`src/rtl/seq_detect_pkg.sv`:
```
// seq_detect_pkg: shared state type and parameter legality limits for the sequence detector
package seq_detect_pkg;
  typedef enum logic {IDLE = 1'b0, RUN = 1'b1} state_e;
  localparam int PAT_LEN_MIN = 2;
  localparam int PAT_LEN_MAX = 16;
  localparam int CNT_W_MIN = 1;
  localparam int CNT_W_MAX = 32;
  function automatic bit params_ok(input int pat_len, input int cnt_w);
    return pat_len >= PAT_LEN_MIN && pat_len <= PAT_LEN_MAX &&
           cnt_w >= CNT_W_MIN && cnt_w <= CNT_W_MAX;
  endfunction
endpackage

```
`src/rtl/seq_sat_counter.sv`:
```
// seq_sat_counter: clearable up-counter that sticks at all ones instead of wrapping
module seq_sat_counter #(
  parameter int W = 8
) (
  input  logic         clk,
  input  logic         rst_n,
  input  logic         clr,
  input  logic         inc,
  output logic [W-1:0] cnt,
  output logic         sat
);
  assign sat = &cnt;
  // clear has priority; increments stop once the counter is full
  always_ff @(posedge clk or negedge rst_n)
    if (!rst_n) cnt <= '0;
    else if (clr) cnt <= '0;
    else if (inc && !sat) cnt <= cnt + 1'b1;
endmodule

```
`src/rtl/seq_detect_param.sv`:
```
// seq_detect_param: runtime-pattern serial sequence detector with saturating match counter
module seq_detect_param
  import seq_detect_pkg::*;
#(
  parameter int PAT_LEN = 3,
  parameter int CNT_W   = 8,
  parameter bit OVERLAP = 1'b1
) (
  input  logic               clk,
  input  logic               rst_n,
  input  logic               start,
  input  logic               stop,
  input  logic [PAT_LEN-1:0] pattern,
  input  logic               in_valid,
  input  logic               in_bit,
  output logic               busy,
  output logic               seq_detected,
  output logic [CNT_W-1:0]   match_count,
  output logic               count_sat
);
  localparam int FW = $clog2(PAT_LEN + 1);
  localparam logic [FW-1:0] FULL = FW'(PAT_LEN);
  if (!params_ok(PAT_LEN, CNT_W)) begin : g_bad_params
    $error("seq_detect_param: PAT_LEN or CNT_W out of range");
  end
  state_e             state, state_n;
  logic [PAT_LEN-1:0] pat_q, hist, hist_n;
  logic [FW-1:0]      fill, fill_n;
  logic               take, hit;
  assign busy = (state == RUN);
  // next state and shift/compare; a bit coinciding with start or stop is dropped
  always_comb begin
    state_n = start ? RUN : stop ? IDLE : state;
    take    = (state == RUN) && in_valid && !start && !stop;
    hist_n  = {hist[PAT_LEN-2:0], in_bit};
    fill_n  = (fill == FULL) ? FULL : fill + 1'b1;
    hit     = take && (fill_n == FULL) && (hist_n == pat_q);
  end
  // control state register
  always_ff @(posedge clk or negedge rst_n)
    if (!rst_n) state <= IDLE;
    else state <= state_n;
  // pattern latch, history, fill level and the one-cycle match pulse
  always_ff @(posedge clk or negedge rst_n)
    if (!rst_n) begin
      pat_q        <= '0;
      hist         <= '0;
      fill         <= '0;
      seq_detected <= 1'b0;
    end else begin
      seq_detected <= hit;
      if (start) begin
        pat_q <= pattern;
        hist  <= '0;
        fill  <= '0;
      end else if (take) begin
        hist <= hist_n;
        fill <= (hit && !OVERLAP) ? '0 : fill_n;
      end
    end
  seq_sat_counter #(.W(CNT_W)) u_cnt (
    .clk   (clk),
    .rst_n (rst_n),
    .clr   (start),
    .inc   (hit),
    .cnt   (match_count),
    .sat   (count_sat)
  );
endmodule

```
`config.mk`:
```
export PLATFORM = asap7
export DESIGN_NAME = seq_detect_param
export DESIGN_NICKNAME = d
export VERILOG_FILES = /design/src/rtl/seq_detect_pkg.sv /design/src/rtl/seq_sat_counter.sv /design/src/rtl/seq_detect_param.sv
export SDC_FILE = /design/constraint.sdc
export NUM_CORES = 1
export LEC_CHECK = 0
export BUFFER_PORTS_ARGS = -buffer_cell BUFx2_ASAP7_75t_R
export CAP_MARGIN = 20
export CORE_AREA = 1 1 5.6 6.7
export CORNER = WC
export CTS_BUF_LIST = BUFx8_ASAP7_75t_R BUFx16f_ASAP7_75t_R
export DETAILED_ROUTE_END_ITERATION = 8
export DIE_AREA = 0 0 6.6 7.7
export GPL_TIMING_DRIVEN = 1
export HOLD_SLACK_MARGIN = 3.0
export PLACE_DENSITY_LB_ADDON = 0.12
export SLEW_MARGIN = 20
export SYNTH_ARGS = -nofsm -noshare
export SYNTH_HDL_FRONTEND = slang
export SYNTH_SLANG_ARGS = --single-unit
```
`constraint.sdc`:
```
# times in ps, capacitances in fF
create_clock -name clk -period 605 [get_ports clk]
set_input_delay 30.25 -clock clk [delete_from_list [all_inputs] [get_ports clk]]
set_output_delay 30.25 -clock clk [all_outputs]
set_load 2 [all_outputs]
```
* Yosys cells after proc, flatten, opt, wreduce, memory -nomap -nowiden
Cells that the tools add are included.
Storage, ports and cells: input port bits 9, bits in registers 17, output and inout port bits 11
Cells by class: reduce and logical (&&, ||, !) cells 13, eq/ne operators 3, multiplexer cells 9, add/sub/neg operators 2
Operators with widths (number):
- $mux W8 | 2
- $mux W2 | 5
- $add A8 B1 Y8 const B | 1
- $reduce_and A8 Y1 | 1
- $logic_and A1 B1 Y1 | 6
- $reduce_bool A2 Y1 | 3
- $eq A2 B2 Y1 const B | 2
- $eq A3 B3 Y1 | 1
- $logic_not A1 Y1 | 3
- $add A2 B1 Y2 const B | 1
- $mux W1 | 2

* Longest topological paths before layout
Gate-level depths: netlist (run 1).
depth in word-level cells 8, mapped depth 7, mapped depth without buffers 5

* Hierarchy
A second synthesis (run 1) with hierarchy kept.
Unflattened totals: cell total of the unflattened synthesis 86, area total of the unflattened synthesis 12.816 µm²
By module, submodules not included:
- seq_sat_counter | area an instance 6.532 µm², instances 1, cells an instance 46
- seq_detect_param | area an instance 6.284 µm², instances 1, cells an instance 40

* Least setup slack after synthesis (run 1)
Ideal clock, no wire load.
path kind flip-flop to flip-flop, start reg u_cnt.cnt[0], end reg u_cnt.cnt[5], setup slack 209.4 ps, arrival time 360.6 ps, library setup time 35.1 ps, stages on the path, launching flop included 7, cell sequence DFFASRHQNx1 > OR3x1 > OR4x1 > AND3x1 > BUFx6f > NAND2x1 > AND3x2
Between the ends: longest elaborated chain between the ends 4
Ends and longest elaborated chain:
- start: declaration | RTL line seq_sat_counter.sv:9 | output logic [W-1:0] cnt,
- start signal: assignment | RTL line seq_sat_counter.sv:17 | else if (inc && !sat) cnt <= cnt + 1'b1;
- parallel branches: the longest is 4 deep, another holds $add A8 B1 Y8
Parallel ways; which one is timed is not known. The select of a mux whose other input is x is not followed. A chain may end at the register's enable or synchronous reset.

* Worst setup path after layout (run 1)
Ends and elaborated chain as after synthesis.

==> flow_metrics.tcl, run 1 <==
set metrics [dict create \
    setup_viol 0 \
    grt_pass1_vias 885 \
    cts_root_buf "BUFx8" \
    cp-end-kind "register" \
    final_cell_count_no_fill 169 \
    rsz0062_at_grt "no" \
    critPathKind "register to register" \
    wl_per_cell_um 1.26 \
    slowest_delay_ps 115 \
    grt-ovfl-total 0 \
    top_level_ports 20 \
    grt.total_usage 0.0570 \
    grt_max_degree 18 \
    cts_buffers 3 \
    antenna_cells 0 \
    path_cells "OR3x1, OR4x1, AND3x1, NAND2x1, AND3x2" \
    syn-cell-area_um2 13.2 \
    drive_gt1_frac 0.349 \
    worst_path_max_delay_cell "DFFASRHQNx1" \
    syn_inst 91 \
    crit_required_ps 638 \
    post-dp-hpwl_um 162 \
    skew_ps 2.10 \
    drv_slew 0 \
    p_per_area_nw_per_um2 2750 \
    num_vias 854 \
    ys.warnings.count 1 \
    critPathMaxFanout 10 \
    max_cap_viol_count 0 \
    p_leak_nw 167 \
    start_util 0.537 \
    placed_cells 161 \
    worst_pin_slew_ps 151 \
    cts-resized-gates 0 \
    dieArea_um2 50.8 \
    fin_tns_setup_ps 0 \
    num_rows 20 \
    drt_iter0_markers 6 \
    syn_area_per_cell_um2 0.145 \
    cts_tree "built" \
    crit_family "simple AND/OR/NAND/NOR gates" \
    finalHoldViolCount 0 \
    r2r_end "u_cnt.cnt[5]$_DFFE_PN0P_" \
    worst-path-buf-inv 0 \
    start_kind "register" \
    hold_path.class "primary input to async pin" \
    drt_wl_total_um 213 \
    cts_buffer_depth 2 \
    finalCriticalPeriod_ps 437 \
    dieHeight_um 7.70 \
    place.gp.congestion 0.488 \
    r2r_start "u_cnt.cnt[0]$_DFFE_PN0P_" \
    drt-pass1-iter-count 3 \
    fp.coreArea_um2 24.5 \
    async_reset_ff_frac 1.00 \
    nets 139 \
    vdd_drop_max_mv 1.39 \
    fmax_mhz 2290 \
    rrSetupSlack_ps 168 \
    vias_per_cell 5.05 \
    yosysSeqAreaShare 0.490 \
    grt_pass1_wl_um 365 \
    min_period_over_period 0.723 \
    h-tree-depth 1 \
    clkSlewWorstSetupHoldPaths_ps 20 \
    clock_sinks 17 \
    port_buffers 19 \
    ant_nets 0 \
    crit_arrival_ps 470 \
    rr_worst_depth 5 \
    ys.flop_type "DFFASRHQNx1" \
    status "finished clean" \
    insertion_delay_ps 62 \
    synth_seq_cells 17 \
    die_w_um 6.60 \
    area_delta_synth_final_pct 27.4 \
    fin_util 0.684 \
    route.detailed.drc 0 \
    maxSlewHeadroom 0.529 \
    ys_types 27 \
]
[power breakdown]
part	switching (mW)	total, mW	internal [mW]
clock network	0.00833	0.0218	0.0134
logic	0.00321	0.00627	0.00294
registers	0.000700	0.0180	0.0173
total	0.0122	0.0461	0.0336
[state kept, by name, summed over array words and instances, names as in the netlist]
name	flops
u_cnt.cnt	8
pat_q	3
fill	2
hist	2
busy	1
seq_detected	1
[cells in the mapped netlist (2+ instances only)]
cell type,instances,share of area
AND3x1,4,0.027
BUFx6f,2,0.022
NOR2x1,6,0.040
XNOR2x2,2,0.024
AO21x1,7,0.047
BUFx2,3,0.017
AOI21x1,2,0.018
NAND2x1,7,0.047
DFFASRHQNx1,17,0.49
INVx1,15,0.050
AND4x2,2,0.018
OR3x1,2,0.013
OA21x2,2,0.016
AND4x1,2,0.016
AND3x2,4,0.031
AND2x2,2,0.013
OA211x2,2,0.018
[through the flow]
stage               cell area, um^2  power (mW)  setup WS, ps  hold WS, ps
floorplan                      13.9      0.0230           209         2.00
global placement               15.9      0.0243           176         52.5
detailed placement             15.9      0.0243           169         52.5
CTS                            16.7      0.0461           168         3.27
global route                   16.8      0.0478           155         5.57
finish                         16.8      0.0461           168         1.20
[worst max path at each step]
stage / startpoint / end / cells past startpoint
2_1_floorplan: u_cnt.cnt[0]$_DFFE_PN0P_ / u_cnt.cnt[5]$_DFFE_PN0P_ / 6
3_3_place_gp: u_cnt.cnt[0]$_DFFE_PN0P_ / u_cnt.cnt[5]$_DFFE_PN0P_ / 5
3_5_place_dp: u_cnt.cnt[0]$_DFFE_PN0P_ / u_cnt.cnt[5]$_DFFE_PN0P_ / 5
4_1_cts: u_cnt.cnt[0]$_DFFE_PN0P_ / u_cnt.cnt[5]$_DFFE_PN0P_ / 5
5_1_grt: u_cnt.cnt[0]$_DFFE_PN0P_ / u_cnt.cnt[5]$_DFFE_PN0P_ / 5
6_report: u_cnt.cnt[0]$_DFFE_PN0P_ / u_cnt.cnt[5]$_DFFE_PN0P_ / 5
[cell type report]
type	instances	area, um^2
fill	147	7.74
sequential	17	6.44
multi-input combinational	52	5.39
timing repair buffer	23	1.68
tap	40	1.17
inverter	16	0.758
tie	17	0.744
clock buffer	3	0.525
clock inverter	1	0.0437
[cells in the final DEF, fill, tap and decap left out, drive strengths merged]
master and n:
AND4 4, AND2 2, BUF 26, NAND3 1, AO21 8, AOI211 1, AOI21 2, OR4 1
DFFASRHQN 17, AND3 8, INV 17, XNOR2 3, XOR2 1, OA21 2, TIEHI 17, NOR2 6
OR3 2, OA211 2, OR2 1, NAND2 8
[layer usage]
layer | global-route usage | vias to the layer above | wire length (um)
M1 | - | 346 | -
M2 | 0.108 | 460 | 72
M3 | 0.118 | 34 | 111
M4 | 0.0229 | 14 | 17
M5 | 0.0302 | 0 | 12
M6 | 0 | 0 | 0
M7 | 0 | - | 0
[repair_timing]
item,in CTS,in global routing
endpoints found under the hold margin,19,1
setup endpoints to repair,0,0
hold buffers,3,1
setup buffers,0,0
[worst reg2reg max path, stage by stage (launching register included)]
cell         delay [ps]
DFFASRHQNx1         115
OR3x1                67
OR4x1                66
AND3x1               71
NAND2x1              42
AND3x2               47
[kinds of logic (layout without fill, tap and decap cells)]
logic type      after synthesis  count (layout)  share of synthesized area
xor+xnor                      4               4                     0.0499
compound gates               15              15                      0.119
buf+inv                      21              43                     0.0965
flops                        17              17                      0.490
other cells                   1              17                    0.00333
simple gates                 33              33                      0.242
No activity file was read; power rests on OpenSTA's default activity.
==> run 2, diff against run 1 <==
--- a/config.mk
+++ b/config.mk
@@ -7,11 +7,11 @@
 export LEC_CHECK = 0
 export BUFFER_PORTS_ARGS = -buffer_cell BUFx2_ASAP7_75t_R
 export CAP_MARGIN = 20
-export CORE_AREA = 1 1 5.6 6.7
+export CORE_AREA = 1 1 5.7 6.8
 export CORNER = WC
 export CTS_BUF_LIST = BUFx8_ASAP7_75t_R BUFx16f_ASAP7_75t_R
 export DETAILED_ROUTE_END_ITERATION = 8
-export DIE_AREA = 0 0 6.6 7.7
+export DIE_AREA = 0 0 6.7 7.8
 export GPL_TIMING_DRIVEN = 1
 export HOLD_SLACK_MARGIN = 3.0
 export PLACE_DENSITY_LB_ADDON = 0.12
==> constraint.sdc (replaced) <==
# times in ps, capacitances in fF
create_clock -name clk -period 420 [get_ports clk]
set_input_delay 21 -clock clk [delete_from_list [all_inputs] [get_ports clk]]
set_output_delay 21 -clock clk [all_outputs]
set_load 2 [all_outputs]
==> run 2 against run 1 <==
Effect of this change: largest power group unchanged; cell area up 3.5%; non-clock buffer count is 7 higher; core utilization down 2.6 points; wire length is 2.3% higher; final cell count is 5.3% higher; sequential cell count stayed put; clock-buffer cell count stayed put; sequential share of layout area decreased by 1.3 points; clock power increased by 44%.
==> flow_metrics.tcl, run 2 (synthesis results as in run 1) <==
set metrics [dict create \
    top_register "u_cnt.cnt" \
    hold_path.class "primary input to register" \
    worst_pin_slew_ps 109 \
    nFillCells 160 \
    clkSlewWorstSetupHoldPaths_ps 20 \
    grt_max_degree 18 \
    crit_family "simple AND/OR/NAND/NOR gates" \
    place.gp.congestion 0.480 \
    clockPowerShare 0.470 \
    num_vias 914 \
    swShare 0.267 \
    cts-resized-gates 0 \
    fp.coreArea_um2 26.3 \
    cts_tree "built" \
    start_kind "register" \
    worst-path-buf-inv 1 \
    maxSlewHeadroom 0.658 \
    max_cap_viol_count 0 \
    switching_power_mw 0.0178 \
    r2r_end "u_cnt.cnt[5]$_DFFE_PN0P_" \
    biggestRegsByFlops "u_cnt.cnt (8), pat_q (3)" \
    hold_end "u_cnt.cnt[5]$_DFFE_PN0P_" \
    cts_buffer_depth 2 \
    wl_per_cell_um 1.22 \
    fin_util 0.658 \
    rrSetupSlack_ps 24 \
    final_cell_count_no_fill 178 \
    fmax_mhz 2520 \
    top_level_ports 20 \
    cp-end-kind "register" \
    critPathMaxFanout 10 \
    grt_pass1_wl_um 392 \
    finalCriticalPeriod_ps 396 \
    critPathKind "register to register" \
    area_delta_synth_final_pct 31.8 \
    rr_worst_depth 6 \
    vias_per_cell 5.13 \
    finalHoldViolCount 0 \
    rsz0062_at_grt "no" \
    drt_iter0_markers 5 \
    fin_tns_setup_ps 0 \
    drive_gt1_frac 0.382 \
    post-dp-hpwl_um 177 \
    post-cts-setup-buffers 0 \
    p_seq_frac 0.389 \
    grt_pass1_vias 972 \
    dieHeight_um 7.80 \
    die_w_um 6.70 \
    route.detailed.drc 0 \
    layout_commonest_cell "BUFx2" \
    port_buffers 19 \
    path_cells "OR3x1, OR4x1, AND3x1, BUFx3, NAND2x1, AND3x2" \
    min_period_over_period 0.943 \
    clock_sinks 17 \
    seqCellArea_um2 6.44 \
    placed_cells 169 \
    h-tree-depth 1 \
    p_int_mw 0.0488 \
    multi_input_area_um2 5.39 \
    hp-start "start" \
    comb_power_share 0.141 \
    hold_depth 3 \
    setup_viol 0 \
    drt_wl_total_um 218 \
    final_cell_mix "29 x BUFx2, 17 x DFFASRHQNx1, 17 x TIEHIx1, 16 x INVx1" \
    ant_nets 0 \
    p_per_area_nw_per_um2 3850 \
    cts_buffers 3 \
    cts_root_buf "BUFx8" \
    largest_reg_flops 8 \
    nets 146 \
    antenna_cells 0 \
    skew_ps 1.90 \
    status "finished clean" \
    crit_arrival_ps 430 \
    slowest_delay_ps 97 \
    worst_path_max_delay_cell "DFFASRHQNx1" \
    grt.total_usage 0.0594 \
    start_util 0.499 \
    r2r_start "u_cnt.cnt[2]$_DFFE_PN0P_" \
    crit_required_ps 454 \
    drt-pass1-iter-count 2 \
    num_rows 21 \
    postCtsHoldBufs 5 \
    grt-ovfl-total 0 \
    insertion_delay_ps 62 \
    drv_slew 0 \
    p_leak_nw 178 \
    vdd_drop_max_mv 1.82 \
    dieArea_um2 52.3 \
]
run 2: changes by cell type in the layout (fill, tap and decap cells not counted):
cell,delta
BUFx2,+6
BUFx3,+1
run 2: worst register-to-register path: cells and delay by family, from the launching register on:
family / cells / stage delay [ps]
AND/OR/NAND/NOR: 5 / 229
flip-flops: 1 / 97
buffers and inverters: 1 / 42
run 2: how the worst max path moves through the flow:
stage	start	depth (start not counted)	slack, ps	endpoint
detailed placement	u_cnt.cnt[2]$_DFFE_PN0P_	6	22	u_cnt.cnt[5]$_DFFE_PN0P_
global placement	u_cnt.cnt[2]$_DFFE_PN0P_	6	31	u_cnt.cnt[5]$_DFFE_PN0P_
CTS	u_cnt.cnt[2]$_DFFE_PN0P_	6	22	u_cnt.cnt[5]$_DFFE_PN0P_
floorplan	u_cnt.cnt[0]$_DFFE_PN0P_	6	24	u_cnt.cnt[5]$_DFFE_PN0P_
global route	u_cnt.cnt[2]$_DFFE_PN0P_	6	15	u_cnt.cnt[5]$_DFFE_PN0P_
finish	u_cnt.cnt[2]$_DFFE_PN0P_	6	24	u_cnt.cnt[5]$_DFFE_PN0P_
run 2: power by group through the flow:
stage | Clock (mW) | Combinational [mW] | Sequential [mW]
floorplan | 0 | 0.00671 | 0.0263
global route | 0.0327 | 0.0101 | 0.0260
finish | 0.0314 | 0.00942 | 0.0259
detailed placement | 0 | 0.00878 | 0.0265
CTS | 0.0317 | 0.00941 | 0.0260
global placement | 0 | 0.00874 | 0.0264
run 2: through the flow:
step           worst slack (ps)  cell area [um^2]  hold slack (ps)  power [mW]
2_1_floorplan              24.4              13.9            -7.25      0.0331
3_3_place_gp               30.6              16.4             44.2      0.0352
3_5_place_dp               21.8              16.4             43.4      0.0353
4_1_cts                    22.5              17.3             4.78      0.0671
5_1_grt                    14.9              17.3             6.62      0.0688
6_report                   23.9              17.3             5.49      0.0668
run 2: layout make-up:
| cell class | instances | share of cell area |
|---|---|---|
| sequential | 17 | 0.372 |
| multi-input combinational | 52 | 0.311 |
| tap | 42 | 0.0706 |
| tie | 17 | 0.0429 |
| clock buffer | 3 | 0.0303 |
| clock inverter | 1 | 0.00252 |
| inverter | 16 | 0.0437 |
| timing repair buffer | 30 | 0.127 |
run 2: layer usage:
layer	GRT usage	up-vias	wire length, um
M1	-	360	-
M2	0.110	487	68
M3	0.134	51	120
M4	0.0199	16	19
M5	0.0241	0	9
M6	0	0	0
M7	0	-	0
==> run 3, diff against run 2 <==
==> constraint.sdc (replaced) <==
# times in ps, capacitances in fF
create_clock -name clk -period 410 [get_ports clk]
set_input_delay 20.5 -clock clk [delete_from_list [all_inputs] [get_ports clk]]
set_output_delay 20.5 -clock clk [all_outputs]
set_load 2 [all_outputs]
==> run 3 against run 2 <==
Effect of this change: sequential cell count unchanged; global-route usage down 0.24 points; largest power group unchanged; wire length decreased by 1.4%; sequential power up 3%.
==> flow_metrics.tcl, run 3 (synthesis results as in run 1) <==
set metrics [dict create \
    dieArea_um2 52.3 \
    largest_reg_flops 8 \
    status "finished clean" \
    rsz0062_at_grt "no" \
    cts_root_buf "BUFx8" \
    skew_ps 2.01 \
    fp.coreArea_um2 26.3 \
    cp-end-kind "register" \
    min_period_over_period 0.934 \
    num_vias 902 \
    h-tree-depth 1 \
    p_seq_frac 0.389 \
    drv_slew 0 \
    postCtsHoldBufs 5 \
    antenna_cells 0 \
    final_cell_count_no_fill 178 \
    critPathKind "register to register" \
    cts_buffer_depth 2 \
    drt_wl_total_um 215 \
    placed_cells 169 \
    worst_pin_slew_ps 114 \
    num_rows 21 \
    finalCriticalPeriod_ps 383 \
    top_register "u_cnt.cnt" \
    die_w_um 6.70 \
    drt_iter0_markers 19 \
    vdd_drop_max_mv 2.76 \
    p_per_area_nw_per_um2 3920 \
    route.detailed.drc 0 \
    post-cts-setup-buffers 0 \
    seqCellArea_um2 6.44 \
    place.gp.congestion 0.465 \
    drt-pass1-iter-count 2 \
    comb_power_share 0.141 \
    hold_path.class "primary input to register" \
    drive_gt1_frac 0.382 \
    wl_per_cell_um 1.21 \
    setup_viol 0 \
    crit_required_ps 443 \
    cts_tree "built" \
    p_total_mw 0.0683 \
    whs_ps 5.31 \
    swShare 0.265 \
    clockPowerShare 0.470 \
    fin_util 0.661 \
    crit_arrival_ps 416 \
    finalHoldViolCount 0 \
    vias_per_cell 5.07 \
    final_cell_mix "29 x BUFx2, 17 x DFFASRHQNx1, 17 x TIEHIx1, 16 x INVx1" \
    ant_nets 0 \
    insertion_delay_ps 62 \
    area_delta_synth_final_pct 32.3 \
    max_cap_viol_count 0 \
    start_kind "register" \
    start_util 0.499 \
    cts_buffers 3 \
    post-dp-hpwl_um 168 \
    fin_tns_setup_ps 0 \
    clkSlewWorstSetupHoldPaths_ps 20 \
    grt_pass1_vias 923 \
    layout_commonest_cell "BUFx2" \
    fmax_mhz 2610 \
    grt-ovfl-total 0 \
    maxSlewHeadroom 0.643 \
    nets 146 \
    dieHeight_um 7.80 \
    top_level_ports 20 \
    grt_pass1_wl_um 372 \
    grt_max_degree 18 \
    p_leak_nw 181 \
    grt.total_usage 0.0570 \
    switching_power_mw 0.0181 \
    biggestRegsByFlops "u_cnt.cnt (8), pat_q (3)" \
    multi_input_area_um2 5.39 \
    cts-resized-gates 0 \
    p_int_mw 0.0500 \
    critPathMaxFanout 10 \
    port_buffers 19 \
    nFillCells 146 \
    clock_sinks 17 \
]
==> run 3: cell count changes in the layout (fill, tap and decap cells not counted) <==
cell / delta
BUFx3: -1
BUFx6f: +1
==> run 3: cell type report <==
cell class,count,area share
Timing Repair Buffer,30,0.130
Multi-Input combinational cell,52,0.310
Tie cell,17,0.0427
Sequential cell,17,0.370
Inverter,16,0.0436
Clock inverter,1,0.00251
Clock buffer,3,0.0302
Tap cell,42,0.0704
==> run 3: power groups by stage <==
stage	logic (mW)	clock network, mW	registers, mW
6_report	0.00961	0.0321	0.0266
3_3_place_gp	0.00895	0	0.0271
2_1_floorplan	0.00687	0	0.0270
3_5_place_dp	0.00899	0	0.0271
4_1_cts	0.00963	0.0323	0.0266
5_1_grt	0.0102	0.0337	0.0267
==> run 3: path summary, 6_finish.rpt <==
check,depth (start not counted),startpoint,to,slack [ps]
setup / recovery,6,u_cnt.cnt[0]$_DFFE_PN0P_,u_cnt.cnt[5]$_DFFE_PN0P_,27
hold / removal,3,start,u_cnt.cnt[5]$_DFFE_PN0P_,5
setup reg to reg,6,u_cnt.cnt[0]$_DFFE_PN0P_,u_cnt.cnt[5]$_DFFE_PN0P_,27
hold reg to reg,1,fill[0]$_DFFE_PN0P_,fill[0]$_DFFE_PN0P_,93
max in group asynchronous,3,rst_n,pat_q[1]$_DFFE_PN0P_,365
min in group asynchronous,3,rst_n,u_cnt.cnt[6]$_DFFE_PN0P_,17
==> run 3: metal layers <==
layer,share of wire,routed length (um),GRT usage,vias up
M1,-,-,-,360
M2,0.33,71,0.107,481
M3,0.53,113,0.124,45
M4,0.088,19,0.0224,16
M5,0.047,10,0.0249,0
M6,0,0,0,0
M7,0,0,0,-
==> run 3: worst max-delay path, stage by stage, from the launching register on <==
cell and delay [ps]:
DFFASRHQNx1 94, OR3x1 61, OR4x1 68, AND3x1 31, BUFx6f 35, NAND2x1 22, AND3x2 42
==> run 3: stage by stage <==
stage	cell area, um^2	worst slack [ps]
6_report	17.4	27.2
5_1_grt	17.4	13.3
4_1_cts	17.4	26.2
3_5_place_dp	16.5	27.6
3_3_place_gp	16.5	34.5
2_1_floorplan	13.9	14.4
